[config.mk]
export PLATFORM = asap7
export DESIGN_NAME = spi_xfer_master_flat
export DESIGN_NICKNAME = d
export VERILOG_FILES = /design/src/rtl/spi_pkg.sv /design/src/rtl/spi_xfer_master_if.sv /design/src/rtl/spi_clk_gen.sv /design/src/rtl/spi_xfer_master.sv /design/src/flat_wrapper.sv
export SDC_FILE = /design/constraint.sdc
export NUM_CORES = 1
export LEC_CHECK = 0
export ABC_AREA = 1
export BUFFER_PORTS_ARGS = -buffer_cell BUFx2_ASAP7_75t_R
export CORE_ASPECT_RATIO = 0.5
export CORE_MARGIN = 1.2
export CORE_UTILIZATION = 60
export CORNER = TC
export CTS_BUF_LIST = BUFx2_ASAP7_75t_R BUFx4_ASAP7_75t_R BUFx8_ASAP7_75t_R
export DETAILED_ROUTE_END_ITERATION = 10
export PLACE_DENSITY = 0.91
export SLEW_MARGIN = 20
export SYNTH_ARGS = -nofsm -noshare
export SYNTH_HDL_FRONTEND = slang
export SYNTH_HIERARCHICAL = 1
export SYNTH_MINIMUM_KEEP_SIZE = 0
export SYNTH_SLANG_ARGS = --single-unit
[constraint.sdc]
# times in ps, capacitances in fF
create_clock -name clk_master -period 670 [get_ports clk_master]
set_clock_uncertainty 10 [all_clocks]
set_input_delay 33.5 -clock clk_master [delete_from_list [all_inputs] [get_ports clk_master]]
set_output_delay 33.5 -clock clk_master [all_outputs]
set_load 1 [all_outputs]
[src/rtl/spi_pkg.sv]
// Shared types and defaults for the SPI transfer master: FSM state encoding,
// default frame/select/divider constants and small sizing helpers.
package spi_pkg;

  typedef enum logic [2:0] {
    ST_IDLE,
    ST_SETUP,
    ST_SHIFT,
    ST_HOLD,
    ST_DONE
  } spi_state_t;

  localparam int DEF_DATA_W = 128;
  localparam int DEF_N_CS   = 2;
  localparam int DEF_DIV    = 4;

  // Chip-select index width, never narrower than one bit.
  function automatic int cs_w(input int n);
    return (n <= 1) ? 1 : $clog2(n);
  endfunction

  function automatic logic sel_ok(input int sel, input int n);
    return sel < n;
  endfunction

endpackage

[src/rtl/spi_xfer_master_if.sv]
// Request/serial bundle of the SPI transfer master. The loopback select only
// exists when SPI_LOOPBACK_EN is defined.
interface spi_xfer_master_if
  import spi_pkg::*;
#(
  parameter int DATA_W = DEF_DATA_W,
  parameter int N_CS   = DEF_N_CS,
  parameter int CS_W   = cs_w(N_CS)
);
  logic              start;
  logic [CS_W-1:0]   cs_sel;
  logic [DATA_W-1:0] tx_data;
  logic              abort;
  logic              miso;
  logic              sclk;
  logic              mosi;
  logic [N_CS-1:0]   cs_n;
  logic [DATA_W-1:0] rx_data;
  logic              busy;
  logic              done;
  logic              err;
`ifdef SPI_LOOPBACK_EN
  logic              loopback;
`endif

  modport master (
`ifdef SPI_LOOPBACK_EN
    input  loopback,
`endif
    input  start, cs_sel, tx_data, abort, miso,
    output sclk, mosi, cs_n, rx_data, busy, done, err
  );

  modport slave (
`ifdef SPI_LOOPBACK_EN
    output loopback,
`endif
    output start, cs_sel, tx_data, abort, miso,
    input  sclk, mosi, cs_n, rx_data, busy, done, err
  );

endinterface

[src/rtl/spi_clk_gen.sv]
// SCLK half-period tick generator: counts 0..DIV-1 while enabled and pulses
// tick on the last count; held at zero whenever the transfer is not active.
module spi_clk_gen #(
  parameter int DIV = 4
) (
  input  logic clk_master,
  input  logic rst,
  input  logic en,
  output logic tick
);
  localparam int CNT_W = (DIV <= 1) ? 1 : $clog2(DIV);

  logic [CNT_W-1:0] cnt;
  logic             last;

  assign last = (cnt == CNT_W'(DIV - 1));
  assign tick = en && last;

  always_ff @(posedge clk_master or posedge rst) begin
    if (rst) begin
      cnt <= '0;
    end else if (!en || last) begin
      cnt <= '0;
    end else begin
      cnt <= cnt + CNT_W'(1);
    end
  end

endmodule

[src/rtl/spi_xfer_master.sv]
// Mode-0 SPI frame master: one DATA_W-bit full-duplex frame per accepted start,
// MSB first. Define SPI_LOOPBACK_EN to add an internal mosi->rx loopback select.
module spi_xfer_master
  import spi_pkg::*;
#(
  parameter int DATA_W = DEF_DATA_W,
  parameter int N_CS   = DEF_N_CS,
  parameter int DIV    = DEF_DIV
) (
  input  logic               clk_master,
  input  logic               rst,
  spi_xfer_master_if.master  bus
);
  localparam int CS_W  = cs_w(N_CS);
  localparam int CNT_W = $clog2(DATA_W + 1);

  spi_state_t        state, state_nxt;
  logic              tick;
  logic              active;
  logic              phase;      // 0: SCLK high half, 1: SCLK low half
  logic [CNT_W-1:0]  bit_cnt;    // completed SCLK periods
  logic [CS_W-1:0]   cs_lat;
  logic              err_r;
  logic [DATA_W-1:0] tx_sh, rx_sh, rx_data_r;
  logic [N_CS-1:0]   cs_n_w;
  logic              start_ok, accept, rising, falling, last_bit, sample_bit;

  assign active   = (state == ST_SETUP) || (state == ST_SHIFT) || (state == ST_HOLD);
  assign start_ok = sel_ok(int'(bus.cs_sel), N_CS);
  assign accept   = (state == ST_IDLE) && bus.start && start_ok;
  assign last_bit = (bit_cnt == CNT_W'(DATA_W));

  // SCLK rises on SETUP->SHIFT and at the end of every low half except the last.
  assign rising  = ((state == ST_SETUP) && tick) ||
                   ((state == ST_SHIFT) && tick && phase && !last_bit);
  assign falling = (state == ST_SHIFT) && tick && !phase;

`ifdef SPI_LOOPBACK_EN
  assign sample_bit = bus.loopback ? tx_sh[DATA_W-1] : bus.miso;
`else
  assign sample_bit = bus.miso;
`endif

  spi_clk_gen #(.DIV(DIV)) u_clk_gen (
    .clk_master (clk_master),
    .rst        (rst),
    .en         (active),
    .tick       (tick)
  );

  always_comb begin
    state_nxt = state;
    case (state)
      ST_IDLE:  if (accept) state_nxt = ST_SETUP;
      ST_SETUP: if (bus.abort) state_nxt = ST_IDLE;
                else if (tick) state_nxt = ST_SHIFT;
      ST_SHIFT: if (bus.abort) state_nxt = ST_IDLE;
                else if (tick && phase && last_bit) state_nxt = ST_HOLD;
      ST_HOLD:  if (bus.abort) state_nxt = ST_IDLE;
                else if (tick) state_nxt = ST_DONE;
      ST_DONE:  state_nxt = ST_IDLE;
      default:  state_nxt = ST_IDLE;
    endcase
  end

  always_ff @(posedge clk_master or posedge rst) begin
    if (rst) begin
      state     <= ST_IDLE;
      phase     <= 1'b0;
      bit_cnt   <= '0;
      cs_lat    <= '0;
      err_r     <= 1'b0;
      rx_data_r <= '0;
    end else begin
      state <= state_nxt;
      err_r <= (state == ST_IDLE) && bus.start && !start_ok;
      if (accept) cs_lat <= bus.cs_sel;
      if (state == ST_SETUP) begin
        phase   <= 1'b0;
        bit_cnt <= '0;
      end else if (falling) begin
        phase   <= 1'b1;
        bit_cnt <= bit_cnt + CNT_W'(1);
      end else if (rising) begin
        phase   <= 1'b0;
      end
      if (state_nxt == ST_DONE) rx_data_r <= rx_sh;
    end
  end

  // Shift registers carry no reset: mosi is gated by active and rx_data is
  // only loaded from a fully shifted frame.
  always_ff @(posedge clk_master) begin
    if (accept) tx_sh <= bus.tx_data;
    else if (falling) tx_sh <= {tx_sh[DATA_W-2:0], 1'b0};
    if (rising) rx_sh <= {rx_sh[DATA_W-2:0], sample_bit};
  end

  always_comb begin
    cs_n_w = '1;
    for (int i = 0; i < N_CS; i++) begin
      if (active && (int'(cs_lat) == i)) cs_n_w[i] = 1'b0;
    end
  end

  assign bus.sclk    = (state == ST_SHIFT) && !phase;
  assign bus.mosi    = active && tx_sh[DATA_W-1];
  assign bus.cs_n    = cs_n_w;
  assign bus.rx_data = rx_data_r;
  assign bus.busy    = active;
  assign bus.done    = (state == ST_DONE);
  assign bus.err     = err_r;

endmodule

[src/flat_wrapper.sv]
// flat-port wrapper written by rule: the top's interface ports become plain ports
module spi_xfer_master_flat import spi_pkg::*;
#(
  parameter int DATA_W = DEF_DATA_W,
  parameter int N_CS   = DEF_N_CS,
  parameter int DIV    = DEF_DIV
)
  (clk_master, rst, bus_start, bus_cs_sel, bus_tx_data, bus_abort, bus_miso, bus_sclk, bus_mosi, bus_cs_n, bus_rx_data, bus_busy, bus_done, bus_err);
  spi_xfer_master_if #(.DATA_W(DATA_W), .N_CS(N_CS)) bus_i ();
  input  logic clk_master;
  input  logic rst;
  input wire logic [$bits(bus_i.start)-1:0] bus_start;
  input wire logic [$bits(bus_i.cs_sel)-1:0] bus_cs_sel;
  input wire logic [$bits(bus_i.tx_data)-1:0] bus_tx_data;
  input wire logic [$bits(bus_i.abort)-1:0] bus_abort;
  input wire logic [$bits(bus_i.miso)-1:0] bus_miso;
  output wire logic [$bits(bus_i.sclk)-1:0] bus_sclk;
  output wire logic [$bits(bus_i.mosi)-1:0] bus_mosi;
  output wire logic [$bits(bus_i.cs_n)-1:0] bus_cs_n;
  output wire logic [$bits(bus_i.rx_data)-1:0] bus_rx_data;
  output wire logic [$bits(bus_i.busy)-1:0] bus_busy;
  output wire logic [$bits(bus_i.done)-1:0] bus_done;
  output wire logic [$bits(bus_i.err)-1:0] bus_err;
  assign bus_i.start = bus_start;
  assign bus_i.cs_sel = bus_cs_sel;
  assign bus_i.tx_data = bus_tx_data;
  assign bus_i.abort = bus_abort;
  assign bus_i.miso = bus_miso;
  assign bus_sclk = bus_i.sclk;
  assign bus_mosi = bus_i.mosi;
  assign bus_cs_n = bus_i.cs_n;
  assign bus_rx_data = bus_i.rx_data;
  assign bus_busy = bus_i.busy;
  assign bus_done = bus_i.done;
  assign bus_err = bus_i.err;
  spi_xfer_master #(.DATA_W(DATA_W), .N_CS(N_CS), .DIV(DIV)) u_core (.clk_master(clk_master), .rst(rst), .bus(bus_i));
endmodule
Word level (Yosys, flattened, before mapping)
Index checks and enable logic that the tools add are counted.
W data, S select, Z words.
- bits in writable memories: 0
- word-level logic and storage cells: 60
- latch bits: 0
- bits in registers: 399
- ROM bits: 0
- memories kept: 0
- shift-type cells: 0
- mux-type cells: 18
- $add $sub $neg: 2
- magnitude comparators: 0
- bitwise logic cells: 1
- divide/modulo/power cells: 0
- multipliers: 0
- eq/ne operators: 7
- reductions and logical operators: 24
- operators with widths (operator ; count):
    $mux W128 ; 2
    $mux W3 ; 7
    $mux W8 ; 2
    $logic_and A1 B1 Y1 ; 13
    $pmux W3 S4 ; 1
    $add A8 B1 Y8 const B ; 1
    $eq A8 B8 Y1 const B ; 1
    $eq A3 B2 Y1 const B ; 2
    $eq A3 B3 Y1 const B ; 2
    $mux W1 ; 5
    $logic_or A1 B1 Y1 ; 4
    $reduce_bool A2 Y1 ; 2
    $eq A3 B1 Y1 const B ; 1
    $logic_not A1 Y1 ; 3
    $logic_not A3 Y1 ; 1
    $reduce_bool A3 Y1 ; 1
    $add A2 B1 Y2 const B ; 1
    $eq A2 B2 Y1 const B ; 1
    $mux W2 ; 1
    $not A1 Y1 ; 1

Logic depth before layout (Yosys ltp)
Gate-level depths: netlist of run 1.
- word-level depth: 11
- mapped depth: 12
- depth with buffers taken out: 10

Cells and area by module
The synthesis of run 1 kept the hierarchy.
- by module, submodules not included (module ; instances ; cells an instance ; area an instance (um2)):
    spi_xfer_master ; 1 ; 1770 ; 251.797
    spi_clk_gen ; 1 ; 11 ; 1.648

Least setup slack after synthesis of run 1
No wires, ideal clock.
- path kind: reg2reg
- start point: reg u_core.state[2]
- end point: reg u_core.rx_data_r[0], in the netlist u_core/bus.rx_data[0]
- setup time: 18.8 ps
- cell stages (with the launch flop): 13
- data arrival time: 371.6 ps
- path slack: 269.6 ps
- path buffers: 3
- cell sequence: DFFASRHQNx1 > INVx2 > AO21x1 > INVx1 > AND3x4 > INVx1 > NOR2x1 > AND3x1 > BUFx2 > BUFx2 > BUFx2 > NAND2x1 > OA21x2
- longest elaborated chain between the ends: 10
- elaborated cells between the ends (all ways): 19
- classes of those cells: eq/ne: 4; mux: 8; reduce/logical: 7
- RTL lines (item ; line ; RTL):
    start, declared ; spi_xfer_master.sv:17 ; spi_state_t state, state_nxt;
    start signal, assigned ; spi_xfer_master.sv:75 ; state <= state_nxt;
    $eq A3 B1 Y1 or $eq A3 B2 Y1 (tied branches) ; spi_xfer_master.sv:28 ; assign active = (state == ST_SETUP) || (state == ST_SHIFT) || (state == ST_HOLD);
    $logic_or A1 B1 Y1 ; spi_xfer_master.sv:28 ;
    $logic_or A1 B1 Y1 (*) ; spi_xfer_master.sv:28 ;
    via bus_busy ; flat_wrapper.sv:21 ; output wire logic [$bits(bus_i.busy)-1:0] bus_busy;
    $logic_and A1 B1 Y1 (*) ; spi_clk_gen.sv:17 ; assign tick = en && last;
    via u_core.tick ; spi_xfer_master.sv:18 ; logic tick;
    $logic_and A1 B1 Y1 (2 in a row) ; spi_xfer_master.sv:58 ; else if (tick && phase && last_bit) state_nxt = ST_HOLD;
    $mux W3 ; spi_xfer_master.sv:58 ;
    $mux W3 ; spi_xfer_master.sv:57 ; ST_SHIFT: if (bus.abort) state_nxt = ST_IDLE;
    $pmux W3 S4 (*) ; spi_xfer_master.sv:53 ; case (state)
    $eq A3 B3 Y1 (*) ; spi_xfer_master.sv:87 ; if (state_nxt == ST_DONE) rx_data_r <= rx_sh;
    end signal, assigned ; spi_xfer_master.sv:87 ;
    end, declared ; spi_xfer_master.sv:24 ; logic [DATA_W-1:0] tx_sh, rx_sh, rx_data_r;
The timed path passes the listed nets; every way through them passes the cells marked *.
A chain may end at the register's enable or synchronous reset.

Final worst setup path of run 1
- start point: reg u_core.state[0]
- end point: reg u_core.rx_sh[123]
- longest elaborated chain between the ends: 8
- elaborated cells between the ends (all ways): 11
- classes of those cells: eq/ne: 3; reduce/logical: 8
- RTL lines (item ; line ; RTL):
    $eq A3 B1 Y1 or $eq A3 B2 Y1 (tied branches) ; spi_xfer_master.sv:28 ;
    $logic_or A1 B1 Y1 ; spi_xfer_master.sv:28 ;
    $logic_or A1 B1 Y1 (*) ; spi_xfer_master.sv:28 ;
    $logic_and A1 B1 Y1 (*) ; spi_clk_gen.sv:17 ;
    via u_core.tick ; spi_xfer_master.sv:18 ;
    $logic_and A1 B1 Y1 (3 in a row) ; spi_xfer_master.sv:35 ; ((state == ST_SHIFT) && tick && phase && !last_bit);
    $logic_or A1 B1 Y1 (*) ; spi_xfer_master.sv:34 ; assign rising = ((state == ST_SETUP) && tick) ||
    end signal, assigned ; spi_xfer_master.sv:96 ; if (rising) rx_sh <= {rx_sh[DATA_W-2:0], sample_bit};
    end, declared ; spi_xfer_master.sv:24 ;
Marked as above.

==> results of run 1 <==
-- final timing paths --
check,endpoint,from,cells past startpoint
worst max-delay path,u_core/rx_sh[123]$_DFFE_PP_,u_core/state[0]$_DFF_PP0_,8
worst min-delay path,u_core/tx_sh[87]$_DFFE_PP_,bus_tx_data[87],6
worst max register to register,u_core/rx_sh[123]$_DFFE_PP_,u_core/state[0]$_DFF_PP0_,8
worst min register to register,u_core/rx_sh[10]$_DFFE_PP_,u_core/rx_sh[9]$_DFFE_PP_,1
max in group asynchronous,u_core/bus.rx_data[67]$_DFFE_PP0P_,rst,5
min in group asynchronous,u_core/u_clk_gen/cnt[0]$_DFF_PP0_,rst,6
-- metal layers --
metal,vias up,routed length (um),global-route usage
M1,6686,-,-
M2,8972,1590,0.219
M3,1016,2670,0.257
M4,331,364,0.0246
M5,2,293,0.0345
M6,2,0,0
M7,-,0,0
-- registers in the layout, summed over array words and instances, names as in the netlist --
register and cells:
u_core/bus.rx_data 128, u_core/phase 1, u_core/cs_lat 1, u_core/state 3, u_core/bit_cnt 8, u_core/rx_sh 128
u_core/tx_sh 128, u_core/u_clk_gen/cnt 2
-- cell usage after synthesis (all sizes together), types with 2 or more instances --
cell,number
AND3,6
NOR3,2
TIEHI,2
BUF,100
AOI22,67
NAND2,161
OAI21,217
DFFASRHQN,143
OA21,7
AO21,233
AND2,50
OR3,3
DFFHQN,256
INV,380
AOI21,2
NOR2,144
-- logic make-up (layout without fill, tap and decap cells) --
kind of cell / after synthesis / in the layout
flops: 399 / 399
compound gates: 528 / 528
simple gates: 370 / 370
xor+xnor: 1 / 1
other cells: 3 / 144
buf+inv: 480 / 1036
-- per-stage QoR --
stage	power, uW	worst slack, ps	instances
4_1_cts	1490	186	2608
6_report	1500	142	2611
2_1_floorplan	907	245	1922
3_5_place_dp	930	191	2235
3_3_place_gp	927	194	2235
5_1_grt	1530	119	2611
-- area by class of cell --
cell class | instances | area, um^2
inverters | 380 | 16.7
clock inverters | 3 | 0.219
multi-input cells | 899 | 96.7
tie cells | 144 | 6.30
fillers | 1769 | 107
repair buffers | 579 | 44.2
clock buffers | 74 | 10.9
flip-flops and latches | 399 | 129
well taps | 133 | 3.88
-- critical path, delay by kind of cell, from the launching register on --
| kind | cells | cell delay (ps) |
|---|---|---|
| buffers and inverters | 2 | 97 |
| AO/OA/AOI/OAI | 3 | 121 |
| AND/OR/NAND/NOR | 3 | 114 |
| flip-flops | 1 | 106 |
-- report_power, final --
part | leakage (uW) | internal, uW | switching [uW] | total (uW)
clock | 0.0145 | 304 | 243 | 547
sequential | 0.0861 | 734 | 30.7 | 765
combinational | 0.181 | 86.2 | 101 | 187
==> parameters.txt, run 1 <==
Parameter                              Value

Outcome
  Status    finished, final reports clean

Floorplan
  Die Height    16.9 um
  Number of core rows    53
  Effective utilization at floorplan    0.611
  Floorplan die width    31.5 um
  Ports    269
  Die Footprint    533 um^2
  Std-Cell Core Area    415 um^2

Worst setup path
  Critical path fanouts, max    60
  Signal arrival time at the worst endpoint    590 ps
  Crit-path cells    AO21x1 > INVx1 > AND3x4 > AND4x1 > AOI21x1 > BUFx10 > NAND2x2 > OAI21x1
  Nature of the critical path startpoint    register
  Worst Setup End Kind    register
  Type of the setup path with the least slack    reg -> reg
  Worst Path Required    732 ps
  CP max stage cell    DFFASRHQNx1_ASAP7_75t_R
  Setup slack, reg-to-reg    142 ps
  Max stage delay on crit path    107 ps

Clocking
  H-Tree Depth    2
  Root buf cell    BUFx8_ASAP7_75t_R
  Clock tree from TritonCTS    built
  Total number of clock tree sinks    399
  Clk pin slew, worst setup/hold paths    17 ps
  Bufs on Longest Clock Path    3
  Clock latency reported for the late side of the worst-skew pair    84 ps
  Number of buffers created by CTS    42
  Number of buffers inserted to repair setup after CTS    0
  Count of hold buffers inserted by post-cts repair    296
  CTS-repair resized insts    0

STA
  Shortest clock period the worst path allows after layout    528 ps
  Worst Max-Slew Pin Slew    244 ps
  Final Setup Violations    0
  Worst rel slew slack    0.237
  Post-Route Setup TNS    0 ps
  Unrepaired setup endpoints after global routing    false
  Final period utilization    0.787
  Count of final hold-check violations    0
  Count of final max-slew check failures    0
  Achievable Freq    1900 MHz
  Hold slack final    8.08 ps

Synthesis
  Mean Syn Cell Area    0.142 um^2
  Dominant combinational cell family by area after synthesis    compound AO/OA/AOI/OAI gates
  Most area-hungry cell type in the Yosys netlist    DFFHQNx1_ASAP7_75t_R
  Simple-Gate Fraction of Synth Area    0.157
  Xor and xnor area share after synthesis    0.000633
  Flip-flop and latch count after synthesis    399
  Share of the synthesized area in compound gates (AO/OA/AOI/OAI)    0.224
  Share of synthesized area occupied by flip-flops and latches    0.508
  Share of the synthesized area in the top cell type    0.295
  Most common flop cell mapped by yosys    DFFHQNx1_ASAP7_75t_R
  Post-synthesis async set-or-reset flop share    0.358
  Synthesized instance count    1781
  Adder-cell share of the synthesized area    0
  Cell area after synthesis    253 um^2
  Distinct cell type count of the synthesized netlist    34
  Top cells by area in the synthesized netlist    DFFHQNx1_ASAP7_75t_R 29%, DFFASRHQNx1_ASAP7_75t_R 21%, OAI21x1_ASAP7_75t_R 10%
  Number of warnings reported in the yosys synthesis log    34

Global routing
  Overflow left after global routing    0
  Via count of the first global-routing pass    16800
  Overall global routing resource usage    0.110
  Wire length of the first global-routing pass    7870 um
  Largest net degree at the start of global routing    116

Route
  Detailed-route DRC error count    0
  Pre-Repair DR Iteration Count    3
  Drt via density    6.51
  Routed length per instance    1.89 um
  Final WL    4920 um
  Antenna viol nets, final    0
  First-iteration detailed-routing DRC count    410
  Via Count    17000

Placement
  Gp weighted congestion    0.548
  Quantity of I/O buffers inserted on ports    267
  Post-placement cell area    274 um^2
  Dpl hpwl    2870 um

Layout
  Cell area after layout    308 um^2
  Leading cell type in the layout, fill and taps excluded    BUFx2_ASAP7_75t_R
  Final core occ    0.742
  Most frequent cells in the layout    582 x BUFx2_ASAP7_75t_R, 375 x INVx1_ASAP7_75t_R, 256 x DFFHQNx1_ASAP7_75t_R
  # diodes    0
  Proportion of layout cells with a drive suffix above 1    0.339
  Nets    2579
  Area growth, synth to finish    21.5%

Pwr
  IR Drop Worst-Case VDD    0.00195 V
  Total leakage power    0.281 uW
  P per Cell Area    4870 nW/um^2

Hold path
  Classification of the worst-slack hold path    in -> reg

Job
  Maxcap violations    0
(Power assumes the default switching activity.)
==> run 2: changes to the inputs <==
- ABC_AREA: 1 -> 0
- CORE_UTILIZATION: 60 -> 59
- PLACE_DENSITY: 0.91 -> 0.9
- clock period: 670 -> 500 ps (I/O delays scaled with it)
==> run 2 against run 1 <==
Compared with the run above:
- hold slack worse by 3.2 ps
- non-clock buffer count rose by 119
- area after synthesis decreased by 3.8%
- sequential share of layout area grew 0.34 points
- setup slack lost 130 ps
- clock power up 27%
- utilization is 1.7 points higher
- first-iteration DRC count grew 69%
- final cell count shrank 2.0%
- count of clock-buffer cells in the layout is 6 lower
- global-route usage rose by 1.4 points
==> parameters.txt, run 2 <==
Parameter                              Value

Pwr
  Sequential power share    0.476
  Proportion of power drawn by combinational gates    0.197
  IR Drop Worst-Case VDD    0.00349 V
  Total leakage power    0.272 uW
  Proportion of total power due to net switching    0.269
  P per Cell Area    6990 nW/um^2
  Psw    575 uW
  Clock group share of total power    0.326
  Cell-internal power    1560 uW

Clocking
  H-Tree Depth    2
  CTS-repair resized insts    0
  Number of buffers created by CTS    41
  Root buf cell    BUFx8_ASAP7_75t_R
  Clock latency reported for the late side of the worst-skew pair    85 ps
  Clk pin slew, worst setup/hold paths    17 ps
  Bufs on Longest Clock Path    3
  Total number of clock tree sinks    399
  Clock tree from TritonCTS    built

Global routing
  Overflow left after global routing    0
  Wire length of the first global-routing pass    8610 um
  Largest net degree at the start of global routing    125
  Overall global routing resource usage    0.125
  Via count of the first global-routing pass    17600

Floorplan
  Effective utilization at floorplan    0.606
  Die Footprint    523 um^2
  Number of core rows    52
  Std-Cell Core Area    403 um^2
  Floorplan die width    31.1 um
  Die Height    16.8 um
  Ports    269

Synthesis
  Share of the synthesized area in the top cell type    0.306
  Flip-flop and latch count after synthesis    399
  Share of synthesized area occupied by flip-flops and latches    0.528
  Mean Syn Cell Area    0.150 um^2
  Distinct cell type count of the synthesized netlist    38
  Number of warnings reported in the yosys synthesis log    34
  Most used standard cell by instance count after synthesis    INVx1_ASAP7_75t_R
  Most common library cells after synthesis    274 x INVx1_ASAP7_75t_R, 257 x AND2x2_ASAP7_75t_R, 256 x DFFHQNx1_ASAP7_75t_R
  Cell area after synthesis    244 um^2
  Top cells by area in the synthesized netlist    DFFHQNx1_ASAP7_75t_R 31%, DFFASRHQNx1_ASAP7_75t_R 22%, AND2x2_ASAP7_75t_R 9.2%
  Most common flop cell mapped by yosys    DFFHQNx1_ASAP7_75t_R
  Synthesized instance count    1629
  Most area-hungry cell type in the Yosys netlist    DFFHQNx1_ASAP7_75t_R
  Post-synthesis async set-or-reset flop share    0.358

Placement
  Placement-stage worst setup slack    55.8 ps
  Dpl hpwl    3050 um
  Gp weighted congestion    0.581
  Quantity of I/O buffers inserted on ports    267

STA
  Worst rel slew slack    0.256
  Post-Route Setup TNS    0 ps
  Slack of the critical path    8.65 ps
  Unrepaired setup endpoints after global routing    false
  Count of final max-slew check failures    0
  Worst Max-Slew Pin Slew    238 ps
  Final period utilization    0.983
  Shortest clock period the worst path allows after layout    491 ps
  Count of final hold-check violations    0
  Achievable Freq    2040 MHz
  Final Setup Violations    0

Layout
  Nets    2529
  Final core occ    0.759
  Leading cell type in the layout, fill and taps excluded    BUFx2_ASAP7_75t_R
  Most frequent cells in the layout    683 x BUFx2_ASAP7_75t_R, 273 x INVx1_ASAP7_75t_R, 257 x AND2x2_ASAP7_75t_R
  Area growth, synth to finish    25.2%
  # diodes    0
  Proportion of layout cells with a drive suffix above 1    0.485

Route
  Routed length per instance    2.17 um
  Pre-Repair DR Iteration Count    4
  Drt via density    6.99
  Final WL    5540 um
  Antenna viol nets, final    0
  First-iteration detailed-routing DRC count    693
  Detailed-route DRC error count    0
  Via Count    17900

Worst setup path
  Nature of the critical path startpoint    register
  Signal arrival time at the worst endpoint    560 ps
  Critical path fanouts, max    56
  Type of the setup path with the least slack    reg -> reg
  Worst Path Required    568 ps
  Worst Setup End Kind    register

Job
  Maxcap violations    0

Hold path
  Classification of the worst-slack hold path    in -> reg

Outcome
  Status    finished, final reports clean
run 2: changes by cell type in the layout (fill, tap and decap cells not counted), sizes merged, moves of 125 or more:
cell / delta
AO21: -226
OAI21: -215
AND2: +209
NOR2: -143
AO221: +125
OA21: +125
run 2: cells by family after synthesis:
logic type | after synthesis | synth area share
AND/OR/NAND/NOR | 431 | 0.157
AO/OA/AOI/OAI | 403 | 0.216
flip-flops | 399 | 0.528
buffers and inverters | 392 | 0.0978
other | 3 | 0.000538
XOR/XNOR | 1 | 0.000718
run 2: critical path: stages (launching register included):
cell	delay [ps]
DFFASRHQNx1_ASAP7_75t_R	82
INVx1_ASAP7_75t_R	38
OA21x2_ASAP7_75t_R	44
AND3x1_ASAP7_75t_R	55
INVx2_ASAP7_75t_R	22
OR4x2_ASAP7_75t_R	59
AND2x4_ASAP7_75t_R	44
BUFx6f_ASAP7_75t_R	49
AO221x1_ASAP7_75t_R	43
BUFx2_ASAP7_75t_R	20
run 2: path summary, 6_finish.rpt:
| check | start | slack [ps] | cells past startpoint | end |
|---|---|---|---|---|
| setup / recovery | u_core/state[1]$_DFF_PP0_ | 9 | 9 | u_core/tx_sh[45]$_DFFE_PP_ |
| hold / removal | bus_tx_data[101] | 5 | 5 | u_core/tx_sh[101]$_DFFE_PP_ |
| setup reg to reg | u_core/state[1]$_DFF_PP0_ | 9 | 9 | u_core/tx_sh[45]$_DFFE_PP_ |
| hold reg to reg | u_core/rx_sh[20]$_DFFE_PP_ | 42 | 1 | u_core/rx_sh[21]$_DFFE_PP_ |
| max in group asynchronous | rst | 309 | 7 | u_core/bus.rx_data[33]$_DFFE_PP0P_ |
| min in group asynchronous | rst | 19 | 7 | u_core/u_clk_gen/cnt[0]$_DFF_PP0_ |
run 2: metal layers:
metal | wire, um | global-route usage | vias up
M7 | 0 | 0 | -
M6 | 0 | 0 | 0
M5 | 339 | 0.0453 | 0
M4 | 461 | 0.0283 | 361
M3 | 3040 | 0.291 | 1233
M2 | 1700 | 0.239 | 9535
M1 | - | - | 6752
run 2: power by group through the flow:
stage | Sequential (uW) | Clock, uW | Combinational (uW)
6_report | 1020 | 697 | 421
5_1_grt | 1020 | 727 | 438
4_1_cts | 1010 | 691 | 395
3_5_place_dp | 1030 | 0 | 267
3_3_place_gp | 1030 | 0 | 262
2_1_floorplan | 1030 | 0 | 226
run 2: layout make-up:
type	instances	area, um^2
clock buffer	68	9.89
clock inverter	7	0.423
fill	1695	97.2
inverter	276	12.2
multi-input combinational	835	91.0
sequential	399	129
tap	131	3.82
tie	144	6.30
timing repair buffer	698	52.9
run 2: metrics by stage:
step	cells	area (um^2)	hold slack [ps]	power [uW]
after floorplan	1770	250	-1.04	1250
after global placement	2086	266	23.7	1300
after detailed placement	2086	266	24.4	1300
after CTS	2558	305	0.700	2100
after global routing	2558	305	2.56	2180
final	2558	305	4.90	2140
run 2: timing repair:
action | CTS | global route
hold buffers | 397 | 0
endpoints found under the hold margin | 220 | 0
setup endpoints to repair | 0 | 0
setup buffers | 0 | 0
==> run 3: changes to the inputs <==
- CORE_MARGIN: 1.2 -> 2
- CORE_UTILIZATION: 59 -> 60
- PLACE_DENSITY: 0.9 -> 0.91
- SYNTH_HIERARCHICAL: 1 -> not set
- SYNTH_MINIMUM_KEEP_SIZE: 0 -> not set
==> run 3 against run 2 <==
Compared with the run above:
- the flow now finishes with violations (slew limit)
- register-to-register slack gained 47 ps
- synthesized cell count up 8.9%
- clock power up 8.3%
- area after synthesis up 7.5%
- sequential share of layout area is 1.4 points lower
- combinational power rose by 82%
- via count grew 1.9%
- fmax increased by 11%
- wire length is 0.22% higher
- sequential power is 30% higher
- largest cell class unchanged
- largest power group unchanged
==> parameters.txt, run 3 <==
Parameter                              Value

Layout
  # diodes    0
  Proportion of layout cells with a drive suffix above 1    0.481
  Most frequent cells in the layout    552 x BUFx2_ASAP7_75t_R, 398 x INVx1_ASAP7_75t_R, 257 x OA21x2_ASAP7_75t_R
  Leading cell type in the layout, fill and taps excluded    BUFx2_ASAP7_75t_R
  Area growth, synth to finish    20.5%
  Nets    2526

Floorplan
  Die Height    18.8 um
  Effective utilization at floorplan    0.610
  Die Footprint    630 um^2
  Number of core rows    54
  Std-Cell Core Area    430 um^2
  Ports    269
  Floorplan die width    33.6 um

Pwr
  P per Cell Area    9020 nW/um^2
  Total leakage power    0.256 uW
  Power after layout    2850 uW
  IR Drop Worst-Case VDD    0.00330 V

Global routing
  Overflow left after global routing    0
  Wire length of the first global-routing pass    8650 um
  Overall global routing resource usage    0.104
  Largest net degree at the start of global routing    129
  Via count of the first global-routing pass    17400

Synthesis
  Most common flop cell mapped by yosys    DFFHQNx1_ASAP7_75t_R
  Synthesized instance count    1774
  Most area-hungry cell type in the Yosys netlist    DFFHQNx1_ASAP7_75t_R
  Distinct cell type count of the synthesized netlist    33
  Top cells by area in the synthesized netlist    DFFHQNx1_ASAP7_75t_R 28%, DFFASRHQNx1_ASAP7_75t_R 21%, AO211x2_ASAP7_75t_R 11%
  Share of synthesized area occupied by flip-flops and latches    0.492
  Number of warnings reported in the yosys synthesis log    1
  Mean Syn Cell Area    0.148 um^2
  Most common library cells after synthesis    398 x INVx1_ASAP7_75t_R, 257 x OA21x2_ASAP7_75t_R, 256 x DFFHQNx1_ASAP7_75t_R
  Cell area after synthesis    262 um^2
  Flip-flop and latch count after synthesis    399
  Share of the synthesized area in the top cell type    0.285
  Post-synthesis async set-or-reset flop share    0.358
  Most used standard cell by instance count after synthesis    INVx1_ASAP7_75t_R

STA
  Shortest clock period the worst path allows after layout    445 ps
  Final period utilization    0.889
  Final Setup Violations    0
  Worst Max-Slew Pin Slew    320 ps
  Count of final hold-check violations    0
  Unrepaired setup endpoints after global routing    false
  Worst rel slew slack    -0.00114
  Achievable Freq    2250 MHz
  Post-Route Setup TNS    0 ps
  Count of final max-slew check failures    4

Route
  M2 wire length    1700 um
  Pre-Repair DR Iteration Count    4
  M4 Wirelength    467 um
  Routed length per instance    2.17 um
  Total M3 wirelength after detailed routing    2980 um
  Final WL    5550 um
  Detailed-route DRC error count    0
  Drt via density    7.13
  First-iteration detailed-routing DRC count    783
  Antenna viol nets, final    0
  Via Count    18200

Clocking
  Total number of clock tree sinks    399
  CTS-repair resized insts    0
  Number of buffers created by CTS    42
  Clock latency reported for the late side of the worst-skew pair    85 ps
  Number of buffers inserted to repair setup after CTS    0
  Bufs on Longest Clock Path    3
  Root buf cell    BUFx8_ASAP7_75t_R
  H-Tree Depth    2
  Clock tree from TritonCTS    built
  Clk pin slew, worst setup/hold paths    17 ps

Worst setup path
  Worst reg2reg endpoint    u_core.tx_sh[10]$_DFFE_PP_
  Worst Setup End Kind    register
  Worst Path Required    565 ps
  Nature of the critical path startpoint    register
  Launching point of the worst reg2reg path    u_core.state[2]$_DFF_PP0_
  Setup slack, reg-to-reg    55 ps
  Critical path fanouts, max    79
  Type of the setup path with the least slack    reg -> reg
  Cell depth of the worst flop-to-flop path    5
  Signal arrival time at the worst endpoint    510 ps

Job
  Maxcap violations    0

Hold path
  Classification of the worst-slack hold path    in -> async

Outcome
  Status    complete, but fails checks
  Failing checks    slew limit

Placement
  Gp weighted congestion    0.564
  Quantity of I/O buffers inserted on ports    267
  Dpl hpwl    3310 um
## run 3: timing repair
item                                    in CTS  in global routing
hold endpoints to repair                   203                  0
endpoints found under the setup margin       0                  0
hold buffers                               276                  0
## run 3: worst max-delay path, stage by stage, from the launching register on
cell,delay [ps]
DFFASRHQNx1_ASAP7_75t_R,105
INVx1_ASAP7_75t_R,40
OR5x1_ASAP7_75t_R,75
OA21x2_ASAP7_75t_R,61
BUFx10_ASAP7_75t_R,44
AO221x1_ASAP7_75t_R,55
## run 3: where the power goes
part | total (uW) | internal [uW] | switching, uW
Combinational | 767 | 446 | 322
Sequential | 1330 | 1190 | 136
Clock | 755 | 430 | 325
Total | 2850 | 2070 | 783
## run 3: cell type report
type	count	area, um^2
clock buffer	71	11.4
clock inverter	3	0.175
fill	1665	114
inverter	399	17.5
multi-input combinational	839	105
sequential	399	129
tap	136	3.97
tie	144	6.30
timing repair buffer	567	42.8
## run 3: layer usage
metal	vias up	global-route usage	part of all wire
M7	-	0	0
M6	0	0	0
M5	2	0.0411	0.074
M4	346	0.0247	0.084
M3	1256	0.239	0.54
M2	9742	0.197	0.31
M1	6881	-	-
## run 3: logic make-up (layout without fill, tap and decap cells)
kind of cell,after synthesis,count (layout),synth area share
buf+inv,534,1040,0.108
xor+xnor,2,2,0.00122
compound gates,530,530,0.295
simple gates,307,307,0.104
flops,399,399,0.492
other cells,2,144,0.000334
## run 3: worst max path at each step
| stage | start | end | slack [ps] | cells past startpoint |
|---|---|---|---|---|
| 3_5_place_dp | u_core.state[0]$_DFF_PP0_ | u_core.tx_sh[40]$_DFFE_PP_ | 119 | 5 |
| 3_3_place_gp | u_core.state[0]$_DFF_PP0_ | u_core.tx_sh[101]$_DFFE_PP_ | 121 | 5 |
| 2_1_floorplan | rst | u_core.bit_cnt[0]$_DFFE_PP0P_ | 78 | 1 |
| 6_report | u_core.state[2]$_DFF_PP0_ | u_core.tx_sh[10]$_DFFE_PP_ | 55 | 5 |
| 4_1_cts | u_core.state[2]$_DFF_PP0_ | u_core.tx_sh[90]$_DFFE_PP_ | 109 | 5 |
| 5_1_grt | u_core.state[2]$_DFF_PP0_ | u_core.tx_sh[10]$_DFFE_PP_ | 67 | 5 |
## run 3: metrics by stage
stage	setup slack [ps]	instances	cell area, um^2	hold slack (ps)	utilization
detailed placement	119	2208	284	37.9	0.661
floorplan	78.1	1916	268	18.7	-
finish	55.4	2558	316	4.04	0.735
global route	66.9	2558	316	1.05	0.735
CTS	109	2558	316	1.19	0.735
global placement	121	2208	284	37.8	0.661
